--- src/rtl/tms_wb_host_bridge.sv ---
// -----------------------------------------------------------------------------
// tms_wb_host_bridge
//   Byte-stream to Wishbone classic initiator. Framed host commands arrive on an
//   8-bit valid/ready stream, are decoded into single 32-bit Wishbone cycles
//   toward the TMS1x00 register map (ROM adr[16], PLA adr[17], ctrl/debug
//   adr[23]), and a status byte (plus read data) is returned on an 8-bit
//   valid/ready output stream.
//
//   Frame: CMD byte, op = CMD[7:6]
//     00 WRITE : 3 address bytes then 4 data bytes, all LSB first
//     01 READ  : 3 address bytes, LSB first
//     10 PING  : no operands, no bus cycle, answers ST_OK
//     11 BAD   : no operands, no bus cycle, answers ST_BADCMD
//
// Ports
//   wb_clk_i, wb_rst_i      clock and synchronous active-high reset
//   in_data/valid/ready     command byte stream (bridge is the sink)
//   out_data/valid/ready    response byte stream (bridge is the source)
//   wbm_*                   Wishbone classic initiator port, sel fixed 4'hF
//   busy                    high whenever the FSM is not idle
//   err_sticky              set on bus timeout or bad opcode, cleared by reset
// -----------------------------------------------------------------------------
module tms_wb_host_bridge #(
  parameter int unsigned TIMEOUT_CYCLES = 255,
  parameter logic [7:0]  ST_OK          = 8'hA5,
  parameter logic [7:0]  ST_TIMEOUT     = 8'hEE,
  parameter logic [7:0]  ST_BADCMD      = 8'hE1
) (
  input  logic        wb_clk_i,
  input  logic        wb_rst_i,
  input  logic [7:0]  in_data,
  input  logic        in_valid,
  output logic        in_ready,
  output logic [7:0]  out_data,
  output logic        out_valid,
  input  logic        out_ready,
  output logic [31:0] wbm_adr_o,
  output logic [31:0] wbm_dat_o,
  input  logic [31:0] wbm_dat_i,
  output logic [3:0]  wbm_sel_o,
  output logic        wbm_we_o,
  output logic        wbm_cyc_o,
  output logic        wbm_stb_o,
  input  logic        wbm_ack_i,
  output logic        busy,
  output logic        err_sticky
);

  typedef enum logic [2:0] {
    S_IDLE = 3'd0,
    S_ADDR = 3'd1,
    S_DATA = 3'd2,
    S_BUS  = 3'd3,
    S_RESP = 3'd4
  } state_t;

  localparam logic [1:0]  OP_WRITE  = 2'b00;
  localparam logic [1:0]  OP_READ   = 2'b01;
  localparam logic [1:0]  OP_PING   = 2'b10;
  localparam logic [1:0]  OP_BAD    = 2'b11;
  localparam logic [16:0] TMO_LIMIT = 17'(TIMEOUT_CYCLES);

  state_t      state_q,     state_d;
  logic [1:0]  op_q,        op_d;
  logic [1:0]  byte_cnt_q,  byte_cnt_d;
  logic [15:0] tmo_cnt_q,   tmo_cnt_d;
  logic [7:0]  status_q,    status_d;
  logic [31:0] rdata_q,     rdata_d;
  logic [2:0]  resp_left_q, resp_left_d;
  logic [23:0] adr_q,       adr_d;
  logic [31:0] wdat_q,      wdat_d;
  logic        cyc_q,       cyc_d;
  logic        we_q,        we_d;
  logic        out_valid_q, out_valid_d;
  logic [7:0]  out_data_q,  out_data_d;
  logic        in_ready_q,  in_ready_d;
  logic        busy_q,      busy_d;
  logic        err_q,       err_d;

  logic        in_fire_s;
  logic [16:0] tmo_next_s;

  assign in_fire_s  = in_valid && in_ready_q;
  assign tmo_next_s = {1'b0, tmo_cnt_q} + 17'd1;

  assign in_ready   = in_ready_q;
  assign out_valid  = out_valid_q;
  assign out_data   = out_data_q;
  assign wbm_adr_o  = {8'h00, adr_q};
  assign wbm_dat_o  = wdat_q;
  assign wbm_sel_o  = 4'hF;
  assign wbm_we_o   = we_q;
  assign wbm_cyc_o  = cyc_q;
  assign wbm_stb_o  = cyc_q;
  assign busy       = busy_q;
  assign err_sticky = err_q;

  // Next-state and next-output computation for the whole bridge.
  always_comb begin
    state_d     = state_q;
    op_d        = op_q;
    byte_cnt_d  = byte_cnt_q;
    tmo_cnt_d   = tmo_cnt_q;
    status_d    = status_q;
    rdata_d     = rdata_q;
    resp_left_d = resp_left_q;
    adr_d       = adr_q;
    wdat_d      = wdat_q;
    cyc_d       = cyc_q;
    we_d        = we_q;
    out_valid_d = out_valid_q;
    out_data_d  = out_data_q;
    err_d       = err_q;

    case (state_q)
      S_IDLE: begin
        if (in_fire_s) begin
          op_d       = in_data[7:6];
          byte_cnt_d = 2'd0;
          case (in_data[7:6])
            OP_WRITE, OP_READ: begin
              state_d = S_ADDR;
            end
            OP_PING: begin
              status_d = ST_OK;
              state_d  = S_RESP;
            end
            OP_BAD: begin
              status_d = ST_BADCMD;
              err_d    = 1'b1;
              state_d  = S_RESP;
            end
            default: begin
              state_d = S_IDLE;
            end
          endcase
        end else begin
          state_d = S_IDLE;
        end
      end

      S_ADDR: begin
        if (in_fire_s) begin
          // Shifting in from the top leaves the first (LSB) byte at [7:0]
          // after the third byte.
          adr_d = {in_data, adr_q[23:8]};
          if (byte_cnt_q == 2'd2) begin
            byte_cnt_d = 2'd0;
            if (op_q == OP_WRITE) begin
              state_d = S_DATA;
            end else begin
              state_d   = S_BUS;
              cyc_d     = 1'b1;
              we_d      = 1'b0;
              tmo_cnt_d = 16'd0;
            end
          end else begin
            byte_cnt_d = byte_cnt_q + 2'd1;
          end
        end else begin
          state_d = S_ADDR;
        end
      end

      S_DATA: begin
        if (in_fire_s) begin
          wdat_d = {in_data, wdat_q[31:8]};
          if (byte_cnt_q == 2'd3) begin
            byte_cnt_d = 2'd0;
            state_d    = S_BUS;
            cyc_d      = 1'b1;
            we_d       = 1'b1;
            tmo_cnt_d  = 16'd0;
          end else begin
            byte_cnt_d = byte_cnt_q + 2'd1;
          end
        end else begin
          state_d = S_DATA;
        end
      end

      S_BUS: begin
        // Ack wins over a timeout that would expire on the same edge.
        if (wbm_ack_i) begin
          if (!we_q) begin
            rdata_d = wbm_dat_i;
          end else begin
            rdata_d = rdata_q;
          end
          status_d  = ST_OK;
          cyc_d     = 1'b0;
          we_d      = 1'b0;
          tmo_cnt_d = 16'd0;
          state_d   = S_RESP;
        end else if (tmo_next_s == TMO_LIMIT) begin
          status_d  = ST_TIMEOUT;
          err_d     = 1'b1;
          cyc_d     = 1'b0;
          we_d      = 1'b0;
          tmo_cnt_d = 16'd0;
          state_d   = S_RESP;
        end else begin
          tmo_cnt_d = tmo_next_s[15:0];
        end
      end

      S_RESP: begin
        // First RESP cycle loads the status byte; later bytes replace the
        // current one only on a completed handshake.
        if (!out_valid_q) begin
          out_valid_d = 1'b1;
          out_data_d  = status_q;
          if ((op_q == OP_READ) && (status_q == ST_OK)) begin
            resp_left_d = 3'd4;
          end else begin
            resp_left_d = 3'd0;
          end
        end else if (out_ready) begin
          if (resp_left_q != 3'd0) begin
            out_data_d  = rdata_q[7:0];
            rdata_d     = {8'h00, rdata_q[31:8]};
            resp_left_d = resp_left_q - 3'd1;
          end else begin
            out_valid_d = 1'b0;
            out_data_d  = 8'h00;
            state_d     = S_IDLE;
          end
        end else begin
          out_valid_d = 1'b1;
        end
      end

      default: begin
        state_d = S_IDLE;
        cyc_d   = 1'b0;
        we_d    = 1'b0;
      end
    endcase

    in_ready_d = (state_d == S_IDLE) || (state_d == S_ADDR) || (state_d == S_DATA);
    busy_d     = (state_d != S_IDLE);
  end

  // State and registered outputs, synchronous reset.
  always_ff @(posedge wb_clk_i) begin
    if (wb_rst_i) begin
      state_q     <= S_IDLE;
      op_q        <= 2'd0;
      byte_cnt_q  <= 2'd0;
      tmo_cnt_q   <= 16'd0;
      status_q    <= 8'h00;
      rdata_q     <= 32'h0000_0000;
      resp_left_q <= 3'd0;
      adr_q       <= 24'h00_0000;
      wdat_q      <= 32'h0000_0000;
      cyc_q       <= 1'b0;
      we_q        <= 1'b0;
      out_valid_q <= 1'b0;
      out_data_q  <= 8'h00;
      in_ready_q  <= 1'b1;
      busy_q      <= 1'b0;
      err_q       <= 1'b0;
    end else begin
      state_q     <= state_d;
      op_q        <= op_d;
      byte_cnt_q  <= byte_cnt_d;
      tmo_cnt_q   <= tmo_cnt_d;
      status_q    <= status_d;
      rdata_q     <= rdata_d;
      resp_left_q <= resp_left_d;
      adr_q       <= adr_d;
      wdat_q      <= wdat_d;
      cyc_q       <= cyc_d;
      we_q        <= we_d;
      out_valid_q <= out_valid_d;
      out_data_q  <= out_data_d;
      in_ready_q  <= in_ready_d;
      busy_q      <= busy_d;
      err_q       <= err_d;
    end
  end

endmodule

--- config.mk ---
export PLATFORM = asap7
export DESIGN_NAME = tms_wb_host_bridge
export DESIGN_NICKNAME = d
export VERILOG_FILES = /design/src/rtl/tms_wb_host_bridge.sv
export SDC_FILE = /design/constraint.sdc
export NUM_CORES = 1
export LEC_CHECK = 0
export BUFFER_PORTS_ARGS = -buffer_cell BUFx2_ASAP7_75t_R
export CORE_MARGIN = 2
export CORE_UTILIZATION = 57
export CORNER = BC
export DETAILED_ROUTE_END_ITERATION = 12
export GPL_ROUTABILITY_DRIVEN = 1
export PLACE_DENSITY = 0.82
export SLEW_MARGIN = 20
export SYNTH_ARGS = -nofsm -noshare
export SYNTH_HDL_FRONTEND = slang
export SYNTH_SLANG_ARGS = --single-unit
--- constraint.sdc ---
# times in ps, capacitances in fF
create_clock -name wb_clk_i -period 260 [get_ports wb_clk_i]
set_input_delay 52 -clock wb_clk_i [delete_from_list [all_inputs] [get_ports wb_clk_i]]
set_output_delay 52 -clock wb_clk_i [all_outputs]
set_load 3 [all_outputs]
# Word level (Yosys, flattened, before mapping)
# Index checks and enable logic that the tools add are counted.
# W data, S select, Z words.
# op_classes
addsub	3
n_mux	65
bitwise	1
multipliers	0
reduce_logical	28
order_cmp	0
n_div	0
n_shift	0
eq_ne	32
# op_table
operator	count
$mux W32	5
$mux W16	7
$pmux W32 S2	1
$mux W8	6
$pmux W16 S3	1
$mux W3	14
$pmux W8 S2	2
$ne A2 B2 Y1 const B	14
$mux W1	18
$add A16 B1 Y17 const B	1
$eq A17 B8 Y1 const B	1
$pmux W3 S5	1
$reduce_and A6 Y1	2
$reduce_bool A3 Y1	4
$mux W2	5
$eq A3 B2 Y1 const B	3
$eq A2 B2 Y1 const B	4
$eq A8 B8 Y1 const B	1
$pmux W1 S4	2
$reduce_and A2 Y1	4
$reduce_and A4 Y1	2
$reduce_and A7 Y1	1
$eq A3 B1 Y1 const B	2
$logic_not A3 Y1	2
18 further kinds	26
# totals
mem_count	0
out_inout_bits	83
mem_bits_ro	0
in_bits	45
ram_bits	0
reg_bits	136
latchBits	0

# Logic depth before layout (Yosys ltp)
# Gate-level depths: netlist (run 1).
# logic_depth
depth_word	8
mapped_depth	10
depth_no_buf	6

# Least setup slack after synthesis (run 1)
# No wires, ideal clock.
# synth_path
path_type	register to register
start	register tmo_cnt_q[3]
end	register tmo_cnt_q[14]
path_stages_with_launch	8
slack_ps	9.9
t_arrival_ps	235.1
path_buffers	1
setup_time_ps	15.0
synth_period_minus_slack_ps	250.1
path_cell_list	DFFHQNx1 > OR5x1 > OA211x2 > OA211x2 > AOI211x1 > BUFx6f > AND3x1 > AO21x2
# synth_via
elab_chain_len	5
# synth_rtl
item	line_no	rtl
start, declared	66	logic [15:0] tmo_cnt_q, tmo_cnt_d;
start signal, assigned	267	tmo_cnt_q <= tmo_cnt_d;
$add A16 B1 Y17 (*)	84	assign tmo_next_s = {1'b0, tmo_cnt_q} + 17'd1;
$eq A17 B8 Y1	195	end else if (tmo_next_s == TMO_LIMIT) begin
$mux W16 (*)	195	
$mux W16 (*)	184	if (wbm_ack_i) begin
$pmux W16 S3 (*)	115	case (state_q)
# Mark *: on every way between the ends. The rest lies on a longest branch, timed or not.
# A chain may end at the register's enable or synchronous reset.

# Worst setup path after layout (run 1)
# layout_path
start	register tmo_cnt_q[1]
end	register tmo_cnt_q[10]
# Same word-level chain as after synthesis.

==> results of run 1 <==
synth_stat cells, types with 2 or more instances:
cell | instances | area [um2]
DFFHQNx1 | 133 | 38.8
OAI21x1 | 9 | 1.05
INVx1 | 108 | 4.72
AOI211x1 | 2 | 0.350
OAI22x1 | 3 | 0.437
AO21x2 | 5 | 0.510
AND4x2 | 2 | 0.233
OR3x1 | 26 | 2.27
AND4x1 | 5 | 0.510
AND3x1 | 15 | 1.31
AND2x2 | 22 | 1.92
AO22x1 | 8 | 1.05
OA22x2 | 2 | 0.292
OR2x4 | 2 | 0.233
AO221x1 | 3 | 0.437
BUFx2 | 61 | 4.45
AND5x1 | 2 | 0.233
BUFx6f | 2 | 0.292
OR2x2 | 11 | 0.962
NOR3x1 | 3 | 0.481
NAND2x1 | 57 | 4.99
OA21x2 | 14 | 1.43
OA31x2 | 2 | 0.437
OR5x1 | 5 | 0.583
NOR2x1 | 30 | 2.62
AOI22x1 | 2 | 0.292
OR4x1 | 4 | 0.408
OA211x2 | 99 | 11.5
AO32x1 | 2 | 0.233
AOI21x1 | 9 | 1.05
AO21x1 | 77 | 6.74
sequential cells by signal, indices dropped and copies added (netlist names):
signal / count
adr_q: 24
busy: 1
byte_cnt_q: 2
err_sticky: 1
in_ready: 1
op_q: 2
out_data: 8
out_valid: 1
rdata_q: 32
resp_left_q: 3
state_q: 3
status_q: 5
tmo_cnt_q: 16
wbm_cyc_o: 1
wbm_dat_o: 32
wbm_we_o: 1
worst paths after layout:
kind                                                start  slack (ps)  cells after the start                          to
worst max-delay path            tmo_cnt_q[1]$_SDFFE_PP0P_          11                      7  tmo_cnt_q[10]$_SDFFE_PP0P_
worst min-delay path                           in_data[2]          13                      2  wbm_dat_o[26]$_SDFFE_PP0P_
worst max register to register  tmo_cnt_q[1]$_SDFFE_PP0P_          11                      7  tmo_cnt_q[10]$_SDFFE_PP0P_
worst min register to register   status_q[5]$_SDFFE_PP0P_          42                      1    status_q[5]$_SDFFE_PP0P_
routing by layer:
layer | GRT usage, % | vias up
M6 | 0 | 0
M4 | 3.16 | 91
M5 | 3.02 | 2
M2 | 18.1 | 3691
M1 | - | 2688
M3 | 16.8 | 431
M7 | 0 | -
kinds of logic (layout without fill, tap and decap cells):
kind of cell           count (synthesis)  after routing  share of synthesized area [%]
flip-flops                           133            133                           42.1
XOR/XNOR                               1              1                          0.174
AO/OA/AOI/OAI                        239            239                           28.5
other                                  2             12                         0.0949
AND/OR/NAND/NOR                      187            187                           18.8
buffers and inverters                172            275                           10.4
per-stage QoR:
stage               setup WS, ps  utilization [%]  instance area (um2)  power, W  hold slack [ps]
global route                5.52             68.5                  107   0.00209             9.11
CTS                         12.7             68.5                  107   0.00206             11.4
detailed placement          12.0             64.3                  101   0.00108             41.9
floorplan                   9.90                -                 92.6   0.00104             37.3
global placement            14.1             64.3                  101   0.00108             41.6
finish                      10.6             68.5                  107   0.00205             12.6
final cells by class:
cell class              instances  area share, %
flip-flops and latches        133           36.1
multi-input cells             427           40.7
repair buffers                135           9.70
clock buffers                  26           5.51
tie cells                      12          0.488
clock inverters                 6          0.637
well taps                      92           2.50
inverters                     108           4.41
where the power goes:
group	internal, W	switching [W]	total [W]
Sequential	0.000813	0.0000177	0.000831
Combinational	0.0000950	0.000133	0.000228
Clock	0.000661	0.000330	0.000991
critical path, stage by stage (launching register included):
cell and delay (ps):
DFFHQNx1 50, OR5x1 54, OA21x2 23, OA211x2 28, AOI211x1 19, BUFx6f 20, AND5x1 31, AO21x1 13
==> impl_metrics.json, run 1 <==
{
  "status": "completed",
  "avgSynthCellArea_um2": 0.126,
  "wl_m2_um": 722,
  "insertion_delay_ps": 62,
  "worstSetupStartpointType": "flip-flop",
  "root_buffer": "BUFx4",
  "max-clock-path-buffers": 2,
  "finalSetupViolCount": 0,
  "ant_nets": 0,
  "worstPathRequired_ps": 313,
  "fillerInstances": 782,
  "finalCritPeriodShare_pct": 95.9,
  "gp_congestion": 0.555,
  "ys_dominant_reg_cell": "DFFHQNx1",
  "first_global_vias": 6395,
  "ys_types": 40,
  "max_freq_mhz": 4010,
  "synthCells": 734,
  "power_density_mw_per_mm2": 19100,
  "syn_to_final_growth_pct": 16.6,
  "core_um2": 157,
  "drc": 0,
  "vias": 6903,
  "layout_commonest_cell": "DFFHQNx1",
  "drtPass1Iterations": 3,
  "final_cell_mix": "133 x DFFHQNx1, 116 x BUFx2, 107 x INVx1",
  "path_max_fanout": 12,
  "hp-class": "in2reg",
  "worst_pin_slew_ps": 98.4,
  "multi_input_area_um2": 43.7,
  "final_nets": 879,
  "post-route-min-period_ps": 249,
  "io_buffers": 115,
  "start_util_pct": 58.7,
  "die_y_um": 16.7,
  "io-pin-count": 128,
  "drt_iter0_markers": 226,
  "ys_warn_count": 1,
  "clock-sinks": 133,
  "dp.cells": 907,
  "dr_wl_m3_um": 953,
  "drive_above_1_share_pct": 39.1,
  "postCtsSetupBuffers": 0,
  "diodes": 0,
  "grt_pass1_wl_um": 3140,
  "slew_violations": 0,
  "crit_arrival_ps": 302,
  "dp_hpwl_um": 1460,
  "cts_tree": "done",
  "regArea_um2": 38.8,
  "p_leak_nw": 72.6,
  "cap_violations": 0,
  "hold_viol_final": 0,
  "hold_buffers": 0,
  "wirelength_um": 1970,
  "cts_buffers": 17,
  "instances_no_fill": 939,
  "slew_headroom_pct": 69.3,
  "async_flop_share_pct": 0,
  "irDropWorstVdd_mv": 5.76,
  "grt_overflow": 0,
  "syn-cell-area_um2": 92.2,
  "grtUsageTotal_pct": 8.44,
  "die_w_um": 16.7,
  "viasPerCell": 7.35,
  "fin_tns_setup_ps": 0,
  "std_cell_rows": 46,
  "wire_per_inst_um": 2.10,
  "cts_resized": 0,
  "die-area_um2": 279,
  "rsz0062_at_grt": "false",
  "worstSetupEndpointType": "flip-flop",
  "ys_ff_latch": 133,
  "finalClockSkew_ps": 4.29,
  "cts.clk_slew.worst_paths_ps": 13,
  "htreeDepth": 4,
  "wl_m4_um": 201,
  "ys_seq_area_share_pct": 42.1,
  "path_class": "reg2reg",
  "grt_max_degree": 57
}
No activity file was read; power rests on OpenSTA's default activity.
==> run 2: changes to the inputs <==
- CORE_ASPECT_RATIO: not set -> 1.2
==> impl_metrics.json, run 2 (synthesis gave the netlist of run 1 again) <==
{
  "cts_buffers": 17,
  "hold_viol_final": 0,
  "io_buffers": 115,
  "pre_cts_slack_ps": 10.9,
  "max-clock-path-buffers": 2,
  "cap_violations": 0,
  "status": "completed",
  "grt_max_degree": 40,
  "viasPerCell": 7.10,
  "die_w_um": 15.6,
  "grt_pass1_wl_um": 3130,
  "ant_nets": 0,
  "worstSetupStartpointType": "flip-flop",
  "gp_congestion": 0.586,
  "std_cell_rows": 51,
  "timing.final.ws_setup_ps": 12.2,
  "syn_to_final_growth_pct": 17.1,
  "fin_tns_setup_ps": 0,
  "path_class": "reg2reg",
  "dr_wl_m3_um": 996,
  "hold_start": "in_data[4]",
  "die_y_um": 17.9,
  "grt_overflow": 0,
  "worstSetupEndpointType": "flip-flop",
  "rsz0062_at_grt": "false",
  "diodes": 0,
  "hp-class": "in2reg",
  "clock-sinks": 133,
  "die-area_um2": 280,
  "vias": 6807,
  "worstReg2RegEnd": "tmo_cnt_q[10]$_SDFFE_PP0P_",
  "wl_m4_um": 197,
  "drtPass1Iterations": 4,
  "min_to": "wbm_dat_o[28]$_SDFFE_PP0P_",
  "slew_headroom_pct": 76.6,
  "max_freq_mhz": 4040,
  "grtUsageTotal_pct": 8.45,
  "wl_m2_um": 681,
  "worstPathRequired_ps": 314,
  "path_max_fanout": 11,
  "dp_hpwl_um": 1500,
  "cts.clk_slew.worst_paths_ps": 11,
  "regArea_um2": 38.8,
  "start_util_pct": 57.9,
  "root_buffer": "BUFx4",
  "wirelength_um": 1960,
  "cts_resized": 0,
  "irDropWorstVdd_mv": 6.47,
  "wire_per_inst_um": 2.04,
  "drt_iter0_markers": 312,
  "drc": 0,
  "io-pin-count": 128,
  "hold_buffers": 0,
  "fillerInstances": 792,
  "drive_above_1_share_pct": 39.8,
  "final_nets": 889,
  "first_global_vias": 6486,
  "rrSetupSlack_ps": 12,
  "multi_input_area_um2": 43.7,
  "final_cell_mix": "133 x DFFHQNx1, 116 x BUFx2, 107 x INVx1",
  "slew_violations": 0,
  "layout_commonest_cell": "DFFHQNx1",
  "r2r_cells": 7,
  "finalSetupViolCount": 0,
  "worstReg2RegStart": "tmo_cnt_q[1]$_SDFFE_PP0P_",
  "postCtsSetupBuffers": 0,
  "holdPathStages": 2,
  "power_density_mw_per_mm2": 18100,
  "finalCritPeriodShare_pct": 95.3,
  "htreeDepth": 4,
  "p_leak_nw": 73.1,
  "post-route-min-period_ps": 248,
  "crit_arrival_ps": 302,
  "insertion_delay_ps": 62,
  "cts_tree": "done",
  "finalClockSkew_ps": 3.90,
  "core_um2": 159,
  "worst_pin_slew_ps": 75.0
}
==> run 2: changes by cell type in the layout (fill, tap and decap cells not counted) <==
cell,change
BUFx12,-3
BUFx4f,+2
BUFx3,+10
BUFx24,-1
INVx3,+1
INVx5,+1
==> run 2: area by class of cell <==
| type | count | area share, % |
|---|---|---|
| clock buffer | 24 | 4.65 |
| clock inverter | 8 | 0.797 |
| timing repair buffer | 145 | 10.5 |
| sequential | 133 | 35.9 |
| tie | 12 | 0.486 |
| inverter | 108 | 4.39 |
| tap | 102 | 2.76 |
| multi-input combinational | 427 | 40.5 |
==> run 2: worst max path at each step <==
stage                                          from  slack (ps)                         end  depth (start not counted)
final                     tmo_cnt_q[1]$_SDFFE_PP0P_          12  tmo_cnt_q[10]$_SDFFE_PP0P_                          7
after global routing      tmo_cnt_q[1]$_SDFFE_PP0P_           6  tmo_cnt_q[10]$_SDFFE_PP0P_                          7
after CTS                 tmo_cnt_q[1]$_SDFFE_PP0P_          13  tmo_cnt_q[10]$_SDFFE_PP0P_                          7
after detailed placement  tmo_cnt_q[1]$_SDFFE_PP0P_          11  tmo_cnt_q[10]$_SDFFE_PP0P_                          7
after global placement    tmo_cnt_q[1]$_SDFFE_PP0P_          15  tmo_cnt_q[10]$_SDFFE_PP0P_                          7
after floorplan           tmo_cnt_q[3]$_SDFFE_PP0P_          10  tmo_cnt_q[14]$_SDFFE_PP0P_                          7
==> run 2: metal layers <==
| layer | vias to the layer above | part of all wire [%] | track usage, % |
|---|---|---|---|
| M7 | - | 0 | 0 |
| M6 | 0 | 0 | 0 |
| M5 | 0 | 4.4 | 2.85 |
| M4 | 92 | 10 | 3.39 |
| M3 | 407 | 51 | 17.8 |
| M2 | 3600 | 35 | 17.0 |
| M1 | 2708 | - | - |
==> run 2: per-stage QoR <==
step	hold WS, ps	utilization, %	std cells	cell area (um2)	power (W)
floorplan	37.3	-	744	92.6	0.00104
global placement	41.3	64.1	927	102	0.00108
detailed placement	41.6	64.1	927	102	0.00109
CTS	10.7	67.8	959	108	0.00196
global route	9.50	67.8	959	108	0.00199
finish	12.0	67.8	959	108	0.00195
==> run 2: report_power, final <==
group	leakage, nW	switching, W	internal [W]
combinational	45.9	0.000133	0.0000984
clock	5.26	0.000332	0.000557
sequential	21.9	0.0000178	0.000813
==> run 2: critical path, cell delays in order (launching register included) <==
cell,delay (ps)
DFFHQNx1,50
OR5x1,55
OA21x2,24
OA211x2,28
AOI211x1,19
BUFx6f,20
AND5x1,30
AO21x1,12
